**src/rtl/sync_req_arbiter.sv**
```systemverilog
`default_nettype none
// ============================================================================
// sync_req_arbiter : round-robin arbiter for async active-low requests with
//                    2-flop synchronizers, grant/done handshake and watchdog.
// Revision: 1.0
// ============================================================================
module sync_req_arbiter #(
  parameter int NUM_REQ  = 4,
  parameter int HOLD_MAX = 15,
  parameter int ID_W     = $clog2(NUM_REQ)
) (
  input  logic               clk,
  input  logic               n_rst,
  input  logic [NUM_REQ-1:0] async_req_n,
  input  logic               done,
  output logic [NUM_REQ-1:0] grant,
  output logic [ID_W-1:0]    grant_id,
  output logic               busy,
  output logic               timeout
);

  typedef enum logic [1:0] {
    ST_IDLE    = 2'd0,
    ST_GRANT   = 2'd1,
    ST_RELEASE = 2'd2
  } state_t;

  localparam logic [7:0]         C_CNT_LAST = 8'(HOLD_MAX - 1);
  localparam logic [NUM_REQ-1:0] C_ONE      = {{(NUM_REQ-1){1'b0}}, 1'b1};
  localparam logic [ID_W-1:0]    C_LAST_RST = ID_W'(NUM_REQ - 1);

  state_t             state_q;
  logic [NUM_REQ-1:0] s1_q;
  logic [NUM_REQ-1:0] s2_q;
  logic [ID_W-1:0]    last_q;
  logic [7:0]         cnt_q;
  logic [NUM_REQ-1:0] grant_q;
  logic [ID_W-1:0]    grant_id_q;
  logic               busy_q;
  logic               timeout_q;

  logic               pick_valid_d;
  logic [ID_W-1:0]    pick_idx_d;
  logic [ID_W-1:0]    cand_d;
  logic               exit_done_d;
  logic               exit_wdraw_d;
  logic               exit_wdog_d;
  logic               exit_d;
  logic               tmo_only_d;

  // Scan downward so the candidate nearest to last+1 is written last and wins.
  always_comb begin
    pick_valid_d = 1'b0;
    pick_idx_d   = '0;
    cand_d       = '0;
    for (int k = NUM_REQ; k >= 1; k--) begin
      cand_d = ID_W'((int'(last_q) + k) % NUM_REQ);
      if (!s2_q[cand_d]) begin
        pick_valid_d = 1'b1;
        pick_idx_d   = cand_d;
      end
    end
  end

  always_comb begin
    exit_done_d  = done;
    exit_wdraw_d = s2_q[grant_id_q];
    exit_wdog_d  = (cnt_q == C_CNT_LAST);
    exit_d       = exit_done_d | exit_wdraw_d | exit_wdog_d;
    tmo_only_d   = exit_wdog_d & ~exit_done_d & ~exit_wdraw_d;
  end

  always_ff @(posedge clk) begin
    if (n_rst) begin
      state_q    <= ST_IDLE;
      s1_q       <= '1;
      s2_q       <= '1;
      last_q     <= C_LAST_RST;
      cnt_q      <= '0;
      grant_q    <= '0;
      grant_id_q <= '0;
      busy_q     <= 1'b0;
      timeout_q  <= 1'b0;
    end else begin
      s1_q      <= async_req_n;
      s2_q      <= s1_q;
      timeout_q <= 1'b0;
      case (state_q)
        ST_IDLE: begin
          if (pick_valid_d) begin
            grant_q    <= C_ONE << pick_idx_d;
            grant_id_q <= pick_idx_d;
            busy_q     <= 1'b1;
            cnt_q      <= '0;
            state_q    <= ST_GRANT;
          end
        end
        ST_GRANT: begin
          cnt_q <= cnt_q + 8'd1;
          if (exit_d) begin
            grant_q   <= '0;
            busy_q    <= 1'b0;
            timeout_q <= tmo_only_d;
            state_q   <= ST_RELEASE;
          end
        end
        ST_RELEASE: begin
          last_q  <= grant_id_q;
          state_q <= ST_IDLE;
        end
        default: begin
          grant_q <= '0;
          busy_q  <= 1'b0;
          state_q <= ST_IDLE;
        end
      endcase
    end
  end

  assign grant    = grant_q;
  assign grant_id = grant_id_q;
  assign busy     = busy_q;
  assign timeout  = timeout_q;

endmodule
`default_nettype wire

```
**config.mk**
```make
export PLATFORM = asap7
export DESIGN_NAME = sync_req_arbiter
export DESIGN_NICKNAME = d
export VERILOG_FILES = /design/src/rtl/sync_req_arbiter.sv
export SDC_FILE = /design/constraint.sdc
export NUM_CORES = 1
export LEC_CHECK = 0
export ABC_CLOCK_PERIOD_IN_PS = 305
export BUFFER_PORTS_ARGS = -buffer_cell BUFx2_ASAP7_75t_R
export CAP_MARGIN = 20
export CORE_MARGIN = 1.5
export CORE_UTILIZATION = 47
export CORNER = TC
export CTS_CLUSTER_SIZE = 10
export DETAILED_ROUTE_END_ITERATION = 8
export GPL_TIMING_DRIVEN = 1
export PLACE_DENSITY = 0.77
export SETUP_SLACK_MARGIN = 40.0
export SYNTH_ARGS = -nofsm -noshare
export SYNTH_HDL_FRONTEND = slang
export SYNTH_SLANG_ARGS = --single-unit
```
**constraint.sdc**
```tcl
# times in ps, capacitances in fF
create_clock -name clk -period 305 [get_ports clk]
set_input_delay 61 -clock clk [delete_from_list [all_inputs] [get_ports clk]]
set_output_delay 61 -clock clk [all_outputs]
set_load 1 [all_outputs]
```
Word-level counts from Yosys, hierarchy flattened
Cells that the tools add are included.
{"block": "classes", "n_addsub": 5, "n_shift": 1, "reduce_logical": 7, "mux": 29, "n_eq_ne": 5, "n_bitwise": 9, "magnitude_cmp": 5}
{"cell": "8-bit one-hot mux with 2 select lines", "n": 1}
{"cell": "2-bit by 3-bit < comparator with 1-bit output, second input constant", "n": 5}
{"cell": "2-bit 2-to-1 mux", "n": 6}
{"cell": "4-bit one-hot mux with 3 select lines", "n": 1}
{"cell": "1-bit 2-to-1 mux", "n": 11}
{"cell": "1-bit binary-select mux with 2-bit select", "n": 5}
{"cell": "8-bit by 1-bit adder with 8-bit output, second input constant", "n": 1}
{"cell": "8-bit by 4-bit equality test with 1-bit output, second input constant", "n": 1}
{"cell": "4-bit 2-to-1 mux", "n": 2}
{"cell": "8-bit 2-to-1 mux", "n": 1}
{"cell": "2-bit AND reduction", "n": 3}
{"cell": "1-bit inverter", "n": 5}
{"cell": "2-bit by 1-bit adder with 2-bit output, second input constant", "n": 2}
{"cell": "2-bit adder, second input constant", "n": 2}
{"cell": "2-bit inequality test, second input constant", "n": 2}
{"cell": "2-bit one-hot mux with 2 select lines", "n": 1}
{"cell": "1-bit by 2-bit left shift with 4-bit output, first input constant", "n": 1}
{"cell": "1-bit one-hot mux with 3 select lines", "n": 1}
{"cell": "3-bit AND reduction", "n": 1}
{"cell": "3-bit OR reduction", "n": 1}
{"cell": "1-bit AND", "n": 2}
{"cell": "2-bit by 1-bit equality test with 1-bit output, second input constant", "n": 1}
{"cell": "2-bit equality test, second input constant", "n": 1}
{"cell": "2-bit zero test", "n": 1}
{"cell": "other kinds (2)", "n": 3}
{"block": "word_totals", "word_cells": 70, "ff_bits": 28, "out_inout_bits": 8, "inputBits": 7}

Depth between registers and ports, before layout
Gate-level depths: netlist of the first run.
{"block": "depth", "word_depth": 10, "ltp_mapped": 6, "ltp_nobuf": 5}

Least setup slack after synthesis of the first run
Ideal clock, no wire load.
{"block": "synth_timing", "path_kind": "register to register", "start": "register cnt_q[3]", "end": "register cnt_q[6]", "path_slack_ps": 54.7, "period_less_slack_ps": 250.3, "path_stages_with_launch": 6, "path_buffers": 0, "arrival_ps": 233.9, "setup_time_ps": 16.4, "t_required_ps": 288.6, "path_cell_list": "DFFHQNx1 OR5x1 OR3x1 OA21x2 OR4x1 INVx2"}
{"block": "synth_via", "elab_chain_cells": 2}
{"element": "from (decl)", "line": "36", "rtl": "logic [7:0] cnt_q;"}
{"element": "from (signal assigned)", "line": "99", "rtl": "cnt_q <= cnt_q + 8'd1;"}
{"element": "8-bit by 1-bit adder with 8-bit output", "line": "99"}
{"element": "8-bit one-hot mux with 2 select lines", "line": "88", "rtl": "case (state_q)"}
Every way passes these cells.
A chain may end at the register's enable or synchronous reset.

Worst setup path in the final report of the first run
{"block": "layout_timing", "start": "register cnt_q[4]", "end": "register cnt_q[6]"}
Same word-level chain as after synthesis.

==> results.md, run 1 <==
- The congestion estimate from routability-driven global placement came to ~0.50.
- The initial DRC count is 9.
- The buffer levels on the longest clock path is 2.
- The signal on the critical path passes through OR5x1 > OR3x1 > OA21x2 > OR4x1 > INVx2.
- Synthesis handed over a netlist of roughly 140 instances.
- Clock tree synthesis selected as its root buffer the cell BUFx2.
- The post-synthesis instance area is between 15 and 20 sq um.
- In this run the vertical extent of the chip is 9.34 um.
- The final HPWL from detailed placement is roughly 240 um.
- Wire segments on M4 add up to 19 um in the final route.
- For this run, the number of Yosys warnings is 1.
- The slew at the pin with the worst max-slew slack is approximately 58 ps.
- The largest single stage delay on the critical path is approximately 71 ps.
- The critical path required time is around 350 ps.
- The share of Yosys cell area claimed by the top area cell type is 43.2%.
- Across the run, the number of max-cap violations was 0.
- Cells with a size suffix above 1 make up a little under a third of the layout.
- Net switching is 26.9% of the power.
- For this run, the total global-route usage over all layers was measured as 4.47%.
- Across the VDD grid, the largest voltage drop is 3.34 mV.
- The number of hold-repair buffers added at the cts stage is 0.
- After Yosys synthesis, full adders, half adders and majority gates account for 0% of the synthesized area.
- The routed length on M2 is about 130 um.
- The worst path in the final design needs a cycle of about 250 ps, including I/O delays and setup.
- The count of buffers added on input and output ports is 14.
- The first detailed-routing pass ran for 4 iterations.
- The net count of the finished layout is 170.
- Clock tree synthesis found a total of 28 sinks.
- The final number of max-transition violations was 0.
- In this run the tightest slew margin relative to its limit is just over 80%.
- The total area inside the core boundary comes to between 30 and 40 sq um.
- The critical path is of the flip-flop to flip-flop type.
- The final number of hold-violating endpoints came to 0.
- The synthesized design spends more area on one cell type than any other, namely DFFHQNx1.
- Setup repair after global routing left no endpoint under its margin.
- The run finished with clean final reports.
- A synthesized cell averages between 0.1 and 0.15 sq um.
- After synthesis, the cell types taking the most area are DFFHQNx1 43%, NAND2x1 5.6%, INVx1 4.4%.
- Between clock sinks in the finished design, the worst skew comes to approximately 5.8 ps.
- The floorplan die width is between 9 and 10 um.
- The number of top-level pins is 15.
- The first global-routing pass estimated 519 um of wire.
- Along the worst path, the maximum fanout reaches 4.
- The slowest stage of the critical path is the DFFHQNx1 cell.
- Summed over all cells, the static leakage comes to around 18 nW.
- The via count of the first global-routing pass is ~1200.
- The fraction of synthesized cell area in xor and xnor cells is 0%.
- The detail-routed net length per standard cell is 1.51 um.
- After clock tree synthesis, the clock-pin slew on the worst setup and hold paths is roughly 43 ps.
- The final setup slack of the worst path is 50.8 ps.
- The count of buffering cells on the critical path with inverters included is 1.
- The aggregate global routing overflow is 0.
- The worst setup path is launched from a flip-flop.
- The final instance area is between 20 and 25 sq um.
- The final wirelength is 315 um.
- TritonCTS built the clock tree.
- The fraction of registers with async set/reset is 0%.
- The clock power share is 23.0%.
- In the routed design, unresolved DRC markers number 0.
- Data arrives at the worst endpoint at about 300 ps.
- The post-synth net total is 150.
- On the critical path the largest part of the delay comes from simple AND/OR/NAND/NOR gates.
- The layout has roughly 220 filler cells.
- The part of the cycle the worst path needs is 83.4%.
- For this design the total switching power over the nets is ~0.055 mW.
- The power per standard cell area is roughly 9500 mW/mm^2.
- The proportion of synthesized chip area in sequential cells is between 40% and 50%.
- The fmax is between 3000 and 4000 MHz.
- Entering global routing, the biggest net connects 16 pins.
- For this configuration, the core starts out at a cell density of between 40% and 50%.
- The number of nets still failing antenna checks after routing is 0.
- The area growth from synthesis to layout is 14.0%.
- At the placement stage, the worst setup path has a slack of 45.6 ps.
- Buffers inserted during clock tree synthesis total 3.
- The simple-gate share of the synthesized area is around 25%.
- Dividing the detail-routed via count by the number of cells gives about 6.3.
- The area of the die is 87.2 sq um.
- In this run the number of H-tree levels came out at 1.
- The count of endpoints failing setup in the final report is 0.
- The total inserted antenna cells is 0.
- Synthesis instantiated 31 different standard cells from the library.
- The type of the most critical hold path is primary input to flip-flop.
- The post-synthesis register bit count is 28.
- The cell internal power dissipation is approximately 0.15 mW.
- In this run, flip-flops and latches consume between 50% and 60% of the power.
- The final setup TNS is 0 ps.
- The power share of the combinational group is between 10% and 20%.
- In this run the cell area measured after placement is 21.0 sq um.
- The worst setup path is captured at a flip-flop.
- The M3 layer wire length in the routed design is approximately 160 um.
- In the synthesized netlist the dominant register cell turns out to be DFFHQNx1.
- The synthesized netlist devotes 23.7% of its cell area to compound gates.
- By area, the combinational part of the netlist is dominated by simple AND/OR/NAND/NOR gates.
- Across all layers, the routed design uses roughly 1300 vias.
- For the worst-skew pair, the clock arrives at the later sink with an insertion delay of 52 ps.
- The number of placement rows is 23.
## state kept, by name (all words and copies together), names as in the netlist
| signal | count |
|---|---|
| busy | 1 |
| cnt_q | 8 |
| grant | 4 |
| grant_id | 2 |
| last_q | 2 |
| s1_q | 4 |
| s2_q | 4 |
| state_q | 2 |
| timeout | 1 |
## power by group through the flow
stage               clock network, mW  logic [mW]  registers, mW
floorplan                           0      0.0319          0.124
global placement                    0      0.0376          0.125
detailed placement                  0      0.0381          0.125
CTS                            0.0478      0.0382          0.120
global route                   0.0500      0.0402          0.120
finish                         0.0470      0.0381          0.120
## what timing repair did
item,in CTS,in global routing
endpoints found under the hold margin,0,0
endpoints found under the setup margin,0,1
gates resized for setup,0,0
setup buffers,0,2
## worst paths after layout
kind	start	endpoint	slack [ps]	cells past startpoint
worst max-delay path	cnt_q[4]	cnt_q[6]	51	5
worst min register to register	s1_q[2]	s2_q[2]	45	1
worst min-delay path	async_req_n[0]	s1_q[0]	25	2
worst max register to register	cnt_q[4]	cnt_q[6]	51	5
## layout by cell type (no fill, tap or decap), drive strengths merged, types with 2 or more instances in the layout
master	Yosys	routed
DFFHQN	28	28
BUF	6	25
INV	20	20
NAND2	12	12
AO21	9	9
OR3	8	8
NOR2	8	8
OA21	6	6
OA211	5	5
OR2	5	5
AO32	5	5
AND2	4	4
AOI21	4	4
AND3	4	4
OAI21	3	3
AO221	3	3
NOR3	2	2
OR4	2	2
AO22	2	2
AND5	2	2
AND4	2	2
## cells in the mapped netlist (3+ instances only)
cell type and n:
AND3x1 3, OR2x2 5, OR3x1 8, OA21x2 6
AO21x1 9, AO32x1 5, NOR2x1 8, OA211x2 5
OAI21x1 3, DFFHQNx1 28, NAND2x1 12, AO221x1 3
AOI21x1 4, AND2x2 4, INVx1 19
## final cells by class
cell class	count	area, sq um	area share (%)
clock buffers	4	0.335	1.56
inverters	20	0.889	4.13
multi-input cells	89	9.17	42.6
flip-flops and latches	28	8.16	37.9
well taps	46	1.34	6.23
repair buffers	21	1.63	7.58
## per-stage QoR
step	hold slack (ps)	util [%]	std cells	power, mW
finish	24.6	54.9	208	0.205
global route	21.1	54.9	208	0.210
CTS	23.6	54.4	206	0.206
detailed placement	46.2	53.6	202	0.163
global placement	45.9	53.6	202	0.162
floorplan	45.7	-	143	0.156
## layer usage
metal | GRT usage (%) | share of wire [%]
M2 | 9.31 | 41
M3 | 9.21 | 50
M4 | 1.91 | 6.0
M5 | 1.26 | 2.2
M6 | 0 | 0
M7 | 0 | 0
## cell families after synthesis
family | count (synthesis)
buf+inv | 26
compound gates | 39
simple gates | 50
flops | 28
(Power assumes the default switching activity.)
==> run 2, diff against run 1 <==
ABC_CLOCK_PERIOD_IN_PS = 260   (was 305)
clock period = 260 ps   (was 305 ps; I/O delays follow)
==> results.md, run 2 (synthesis results as in run 1) <==
- The via density per instance is 6.16 (was 6.26).
- The slew at the pin with the worst max-slew slack came to 63.2 ps (was 58.4 ps).
- The highest fanout seen on the critical path was 3 (was 4).
- The iteration count of the initial detailed-routing pass is 4 (unchanged).
- Commonest cells after routing, fill and taps aside: 27 x DFFHQNx1, 24 x BUFx3, 16 x BUFx2 (was 28 x DFFHQNx1, 19 x INVx1, 17 x BUFx2).
- The net switching power figure is 0.0640 mW (was 0.0551 mW).
- The buffer levels on the longest clock path came to 2 (unchanged).
- The effective utilization at floorplan is 48.2% (unchanged).
- The number of hold-repair buffers added at the cts stage is 0 (unchanged).
- The routed via count was 1379 (was 1303).
- The final non-filler cell total is 224 (was 208).
- The final HPWL from detailed placement came to 243 um (was 241 um).
- The power per standard cell area is 10100 mW/mm^2 (was 9510 mW/mm^2).
- The launching element type of the critical path is a flip-flop (unchanged).
- The number of port buffers is 14 (unchanged).
- The final setup TNS was 0 ps (unchanged).
- The power share of the combinational group is 21.0% (was 18.6%).
- The final number of max-transition violations is 0 (unchanged).
- The count of endpoints failing setup in the final report is 0 (unchanged).
- The fmax is 4250 MHz (was 3930 MHz).
- The TritonCTS clock tree is done (unchanged).
- The flip-flop count of the largest register, all copies and words added is 8 (unchanged).
- The fill cell instance count of the final layout was 207 (was 216).
- The origin of the critical flop-to-flop path is cnt_q[0] (was cnt_q[4]).
- The total length of routed M4 wires is 29 um (was 19 um).
- The leakage power was 21.7 nW (was 17.9 nW).
- The routed length on M2 is 126 um (was 129 um).
- The clock root buffer master was BUFx2 (unchanged).
- The sequential group share of total power is 59.5% (was 58.4%).
- The number of buffers created by CTS is 3 (unchanged).
- The number of placement rows is 23 (unchanged).
- The first element of the critical path is cnt_q[0] (was cnt_q[4]).
- The number of instances on the worst hold path is 2 (unchanged).
- The clock sink count came to 28 (unchanged).
- The wire length of the first global-routing pass is 545 um (was 519 um).
- The overall power after layout is 0.236 mW (was 0.205 mW).
- The endpoint of the worst hold-timing path is s1_q[1] (was s1_q[0]).
- The number of nets still failing antenna checks after routing is 0 (unchanged).
- The share of layout cells above drive strength 1 is 41.6% (was 30.2%).
- The number of top-level pins is 15 (unchanged).
- The clock power share came to 19.5% (was 23.0%).
- The largest net degree at the start of global routing came to 16 (unchanged).
- The final wirelength is 344 um (was 315 um).
- The via count of the first global-routing pass came to 1280 (was 1228).
- The worst ir drop on vdd was 3.45 mV (was 3.34 mV).
- The critical path required time was 301 ps (was 348 ps).
- The source of the worst hold timing path is async_req_n[1] (was async_req_n[0]).
- The area used by sequential logic in the layout is 8.18 sq um (was 8.16 sq um).
- The post-route clock skew is 5.28 ps (was 5.83 ps).
- The residual DRC count is 0 (unchanged).
- The floorplan die width is 9.34 um (unchanged).
- The register with the most flip-flops was cnt_q (unchanged).
- The H-tree depth is 1 (unchanged).
- The placeable core area is 39.2 sq um (unchanged).
- The initial DRC count is 23 (was 9).
- The layout net count is 187 (was 170).
- The data arrival time at the worst-slack endpoint is 276 ps (was 297 ps).
- The endpoint of the worst register-to-register path is cnt_q[6] (unchanged).
- The detail-routed net length per standard cell is 1.54 um (was 1.51 um).
- The total track usage is 4.74% (was 4.47%).
- The placer's final routability congestion estimate is 0.490 (was 0.496).
- The height of the die is 9.34 um (unchanged).
- The instance count after placement with tap cells included is 206 (was 202).
- The final setup slack of the worst path was 25.0 ps (was 50.8 ps).
- The area growth from synthesis to layout is 23.5% (was 14.0%).
- The switching power share of the total was 27.1% (was 26.9%).
- The cell internal power dissipation is 0.172 mW (was 0.150 mW).
- The register-to-register setup slack is 25 ps (was 51 ps).
- The area of the die was 87.2 sq um (unchanged).
- The CTS clock-pin slew for the worst setup and hold paths is 40 ps (was 43 ps).
- The part of the cycle the worst path needs is 90.4% (was 83.4%).
- The aggregate global routing overflow was 0 (unchanged).
- Status: completed (unchanged).
- The type of the setup path with the least slack is flip-flop to flip-flop (unchanged).
- The clock insertion delay at the later pin of the skew report is 51 ps (was 52 ps).
- The nature of the critical path endpoint is a flip-flop (unchanged).
- The area used by multi-input combinational logic is 9.43 sq um (was 9.17 sq um).
- The type of the most critical hold path is primary input to flip-flop (unchanged).
- The most frequent standard cell in the layout excluding fill and tap cells is DFFHQNx1 (unchanged).
- The clock period minus worst slack is 235 ps (was 254 ps).
- The number of violations of the max-capacitance limit came to 0 (unchanged).
- The total inserted antenna cells is 0 (unchanged).
- The cell count of the worst reg-to-reg path is 5 (unchanged).
- The final number of hold-violating endpoints came to 0 (unchanged).
- The M3 layer wire length in the routed design came to 181 um (was 158 um).
- Unrepaired setup endpoints after global routing: true (was false).
- The post-placement setup slack came to 27.2 ps (was 45.6 ps).
- The max-slew headroom at the worst pin is 80.3% (was 81.8%).
-- run 2: worst max path at each step --
stage | end | slack (ps)
after floorplan | cnt_q[6] | 13
after global placement | cnt_q[6] | 26
after detailed placement | cnt_q[6] | 27
after CTS | cnt_q[6] | 24
after global routing | cnt_q[6] | 19
final | cnt_q[6] | 25
-- run 2: cell type report --
type	instances	area share [%]
Timing Repair Buffer	38	13.7
Multi-Input combinational cell	89	40.4
Sequential cell	28	35.1
Inverter	20	4.13
Tap cell	46	5.75
Clock buffer	3	0.938
-- run 2: worst max-delay path: stages (launching register included) --
cell and delay (ps):
DFFHQNx1 61, OR5x1 53, OR3x1 38, OA21x2 27, OR4x1 38, INVx2 8
-- run 2: power by group through the flow --
stage / Sequential (mW) / Combinational [mW] / Clock, mW
floorplan: 0.145 / 0.0377 / 0
global route: 0.141 / 0.0517 / 0.0501
CTS: 0.140 / 0.0477 / 0.0473
global placement: 0.146 / 0.0447 / 0
finish: 0.140 / 0.0495 / 0.0460
detailed placement: 0.146 / 0.0450 / 0
-- run 2: timing repair --
item	4_1_cts	5_1_grt
setup endpoints to repair	13	13
resized for setup	3	5
pin swaps	12	11
setup buffers	4	11
-- run 2: per-stage QoR --
| stage | instance area, sq um | hold slack (ps) | utilization [%] |
|---|---|---|---|
| 5_1_grt | 23.3 | 13.7 | 59.5 |
| 6_report | 23.3 | 17.0 | 59.5 |
| 3_3_place_gp | 21.4 | 45.9 | 54.6 |
| 3_5_place_dp | 21.4 | 45.9 | 54.6 |
| 4_1_cts | 22.2 | 15.7 | 56.5 |
| 2_1_floorplan | 18.9 | 45.7 | - |
-- run 2: per-layer routing --
| metal | part of all wire, % | vias up | global-route usage (%) |
|---|---|---|---|
| M1 | - | 567 | - |
| M2 | 37 | 735 | 9.74 |
| M3 | 53 | 65 | 9.89 |
| M4 | 8.4 | 12 | 2.24 |
| M5 | 1.7 | 0 | 1.11 |
| M6 | 0 | 0 | 0 |
| M7 | 0 | - | 0 |
==> run 3, diff against run 2 <==
CORE_ASPECT_RATIO = 0.9   (was unset)
==> results.md, run 3 (synthesis results as in run 1) <==
- The power per standard cell area is 10100 mW/mm^2 (about the same).
- The wire length of the first global-routing pass is 562 um (was 545 um).
- The number of nets still failing antenna checks after routing is 0 (unchanged).
- The number of port buffers is 14 (unchanged).
- The data arrival time at the worst-slack endpoint came to 273 ps (was 276 ps).
- The most frequent standard cell in the layout excluding fill and tap cells is DFFHQNx1 (unchanged).
- The max-slew headroom at the worst pin was 77.9% (was 80.3%).
- The clock period minus worst slack is 231 ps (was 235 ps).
- The final wirelength is 348 um (was 344 um).
- The register with the most flip-flops is cnt_q (unchanged).
- The total track usage is 5.03% (was 4.74%).
- The aggregate global routing overflow is 0 (unchanged).
- The fill cell instance count of the final layout is 203 (was 207).
- The launching element type of the critical path is a flip-flop (unchanged).
- The clock root buffer master was BUFx2 (unchanged).
- The residual DRC count came to 0 (unchanged).
- The cell count of the worst reg-to-reg path is 5 (unchanged).
- The final number of max-transition violations was 0 (unchanged).
- The H-tree depth came to 1 (unchanged).
- The critical path required time is 302 ps (was 301 ps).
- The area used by multi-input combinational logic was 9.43 sq um (unchanged).
- The flip-flop count of the largest register, all copies and words added is 8 (unchanged).
- The nature of the critical path endpoint is a flip-flop (unchanged).
- The routed via count is 1398 (was 1379).
- The area of the die was 87.3 sq um (was 87.2 sq um).
- The floorplan die width was 9.68 um (was 9.34 um).
- The detail-routed net length per standard cell is 1.57 um (was 1.54 um).
- The part of the cycle the worst path needs is 88.9% (was 90.4%).
- The initial DRC count is 26 (was 23).
- The origin of the critical flop-to-flop path is cnt_q[2] (was cnt_q[0]).
- The number of buffers created by CTS is 3 (unchanged).
- The fmax is 4320 MHz (was 4250 MHz).
- The hold slack is 16.8 ps (was 17.0 ps).
- The iteration count of the initial detailed-routing pass is 3 (was 4).
- The leakage power is 22.2 nW (was 21.7 nW).
- The buffer levels on the longest clock path is 2 (unchanged).
- The area used by sequential logic in the layout is 8.16 sq um (was 8.18 sq um).
- The number of violations of the max-capacitance limit is 0 (unchanged).
- The slew at the pin with the worst max-slew slack is 70.7 ps (was 63.2 ps).
- The area growth from synthesis to layout is 23.9% (was 23.5%).
- The clock sink count is 28 (unchanged).
- The first element of the critical path is cnt_q[2] (was cnt_q[0]).
- The source of the worst hold timing path is async_req_n[1] (unchanged).
- Status: completed (unchanged).
- The height of the die is 9.02 um (was 9.34 um).
- The highest fanout seen on the critical path was 2 (was 3).
- The via count of the first global-routing pass was 1293 (was 1280).
- The type of the most critical hold path is primary input to flip-flop (unchanged).
- The CTS clock-pin slew for the worst setup and hold paths is 41 ps (was 40 ps).
- The layout net count is 189 (was 187).
- The placeable core area is 37.7 sq um (was 39.2 sq um).
- The via density per instance is 6.30 (was 6.16).
- The type of the setup path with the least slack is flip-flop to flip-flop (unchanged).
- The largest net degree at the start of global routing is 16 (unchanged).
- Unrepaired setup endpoints after global routing: true (unchanged).
- The effective utilization at floorplan is 50.2% (was 48.2%).
- The post-route clock skew is 5.96 ps (was 5.28 ps).
- The number of placement rows is 21 (was 23).
- The worst ir drop on vdd is 3.38 mV (was 3.45 mV).
- The count of endpoints failing setup in the final report is 0 (unchanged).
- The total inserted antenna cells is 0 (unchanged).
- The final HPWL from detailed placement was 242 um (was 243 um).
- The final setup TNS came to 0 ps (unchanged).
- The final number of hold-violating endpoints is 0 (unchanged).
- The share of layout cells above drive strength 1 is 41.1% (was 41.6%).
- The number of instances on the worst hold path is 2 (unchanged).
- The TritonCTS clock tree is done (unchanged).
- The number of top-level pins is 15 (unchanged).
- The register-to-register setup slack is 29 ps (was 25 ps).
- Commonest cells after routing, fill and taps aside: 28 x DFFHQNx1, 25 x BUFx3, 16 x BUFx2 (was 27 x DFFHQNx1, 24 x BUFx3, 16 x BUFx2).
- The clock insertion delay at the later pin of the skew report is 51 ps (about the same).
- The placer's final routability congestion estimate is 0.494 (was 0.490).
## run 3: per-stage QoR
stage                     utilization [%]  total power [mW]  instances  setup slack [ps]  instance area, sq um
final                                62.2             0.238        222              28.8                  23.4
after global routing                 62.2             0.244        222              22.3                  23.4
after CTS                            60.5             0.236        216              29.3                  22.8
after detailed placement             56.5             0.191        202              23.7                  21.3
after global placement               56.5             0.191        202              25.1                  21.3
after floorplan                         -             0.183        143              13.2                  18.9
## run 3: what timing repair did
| action | 4_1_cts | 5_1_grt |
|---|---|---|
| endpoints found under the hold margin | 0 | 0 |
| hold buffers | 0 | 0 |
| setup buffers | 11 | 6 |
| gates resized for setup | 4 | 3 |
| setup endpoints to repair | 14 | 13 |
| pin swaps | 15 | 3 |
## run 3: where the power goes
group	internal, mW	total, mW	switching, mW
Combinational	0.0254	0.0504	0.0250
Sequential	0.135	0.140	0.00525
Clock	0.0122	0.0470	0.0349
Total	0.172	0.238	0.0651
## run 3: worst paths after layout
kind / to
setup / recovery: cnt_q[6]
setup reg to reg: cnt_q[6]
hold reg to reg: s2_q[3]
hold / removal: s1_q[1]
## run 3: cell type report
type	count	share of cell area, %
multi-input cells	89	40.3
flip-flops and latches	28	34.9
repair buffers	40	14.6
well taps	42	5.23
inverters	20	4.05
clock buffers	3	0.934
## run 3: critical path, stage by stage, from the launching register on
cell and delay (ps):
DFFHQNx1 62, OR5x1 53, OR3x1 37, OA21x2 27, OR4x1 35, INVx2 8
## run 3: per-layer routing
| metal | up-vias | GRT usage (%) | wire [um] |
|---|---|---|---|
| M7 | - | 0 | 0 |
| M6 | 0 | 0 | 0 |
| M5 | 0 | 0.743 | 3 |
| M4 | 5 | 2.51 | 37 |
| M3 | 83 | 10.0 | 171 |
| M2 | 739 | 11.2 | 136 |
| M1 | 571 | - | - |
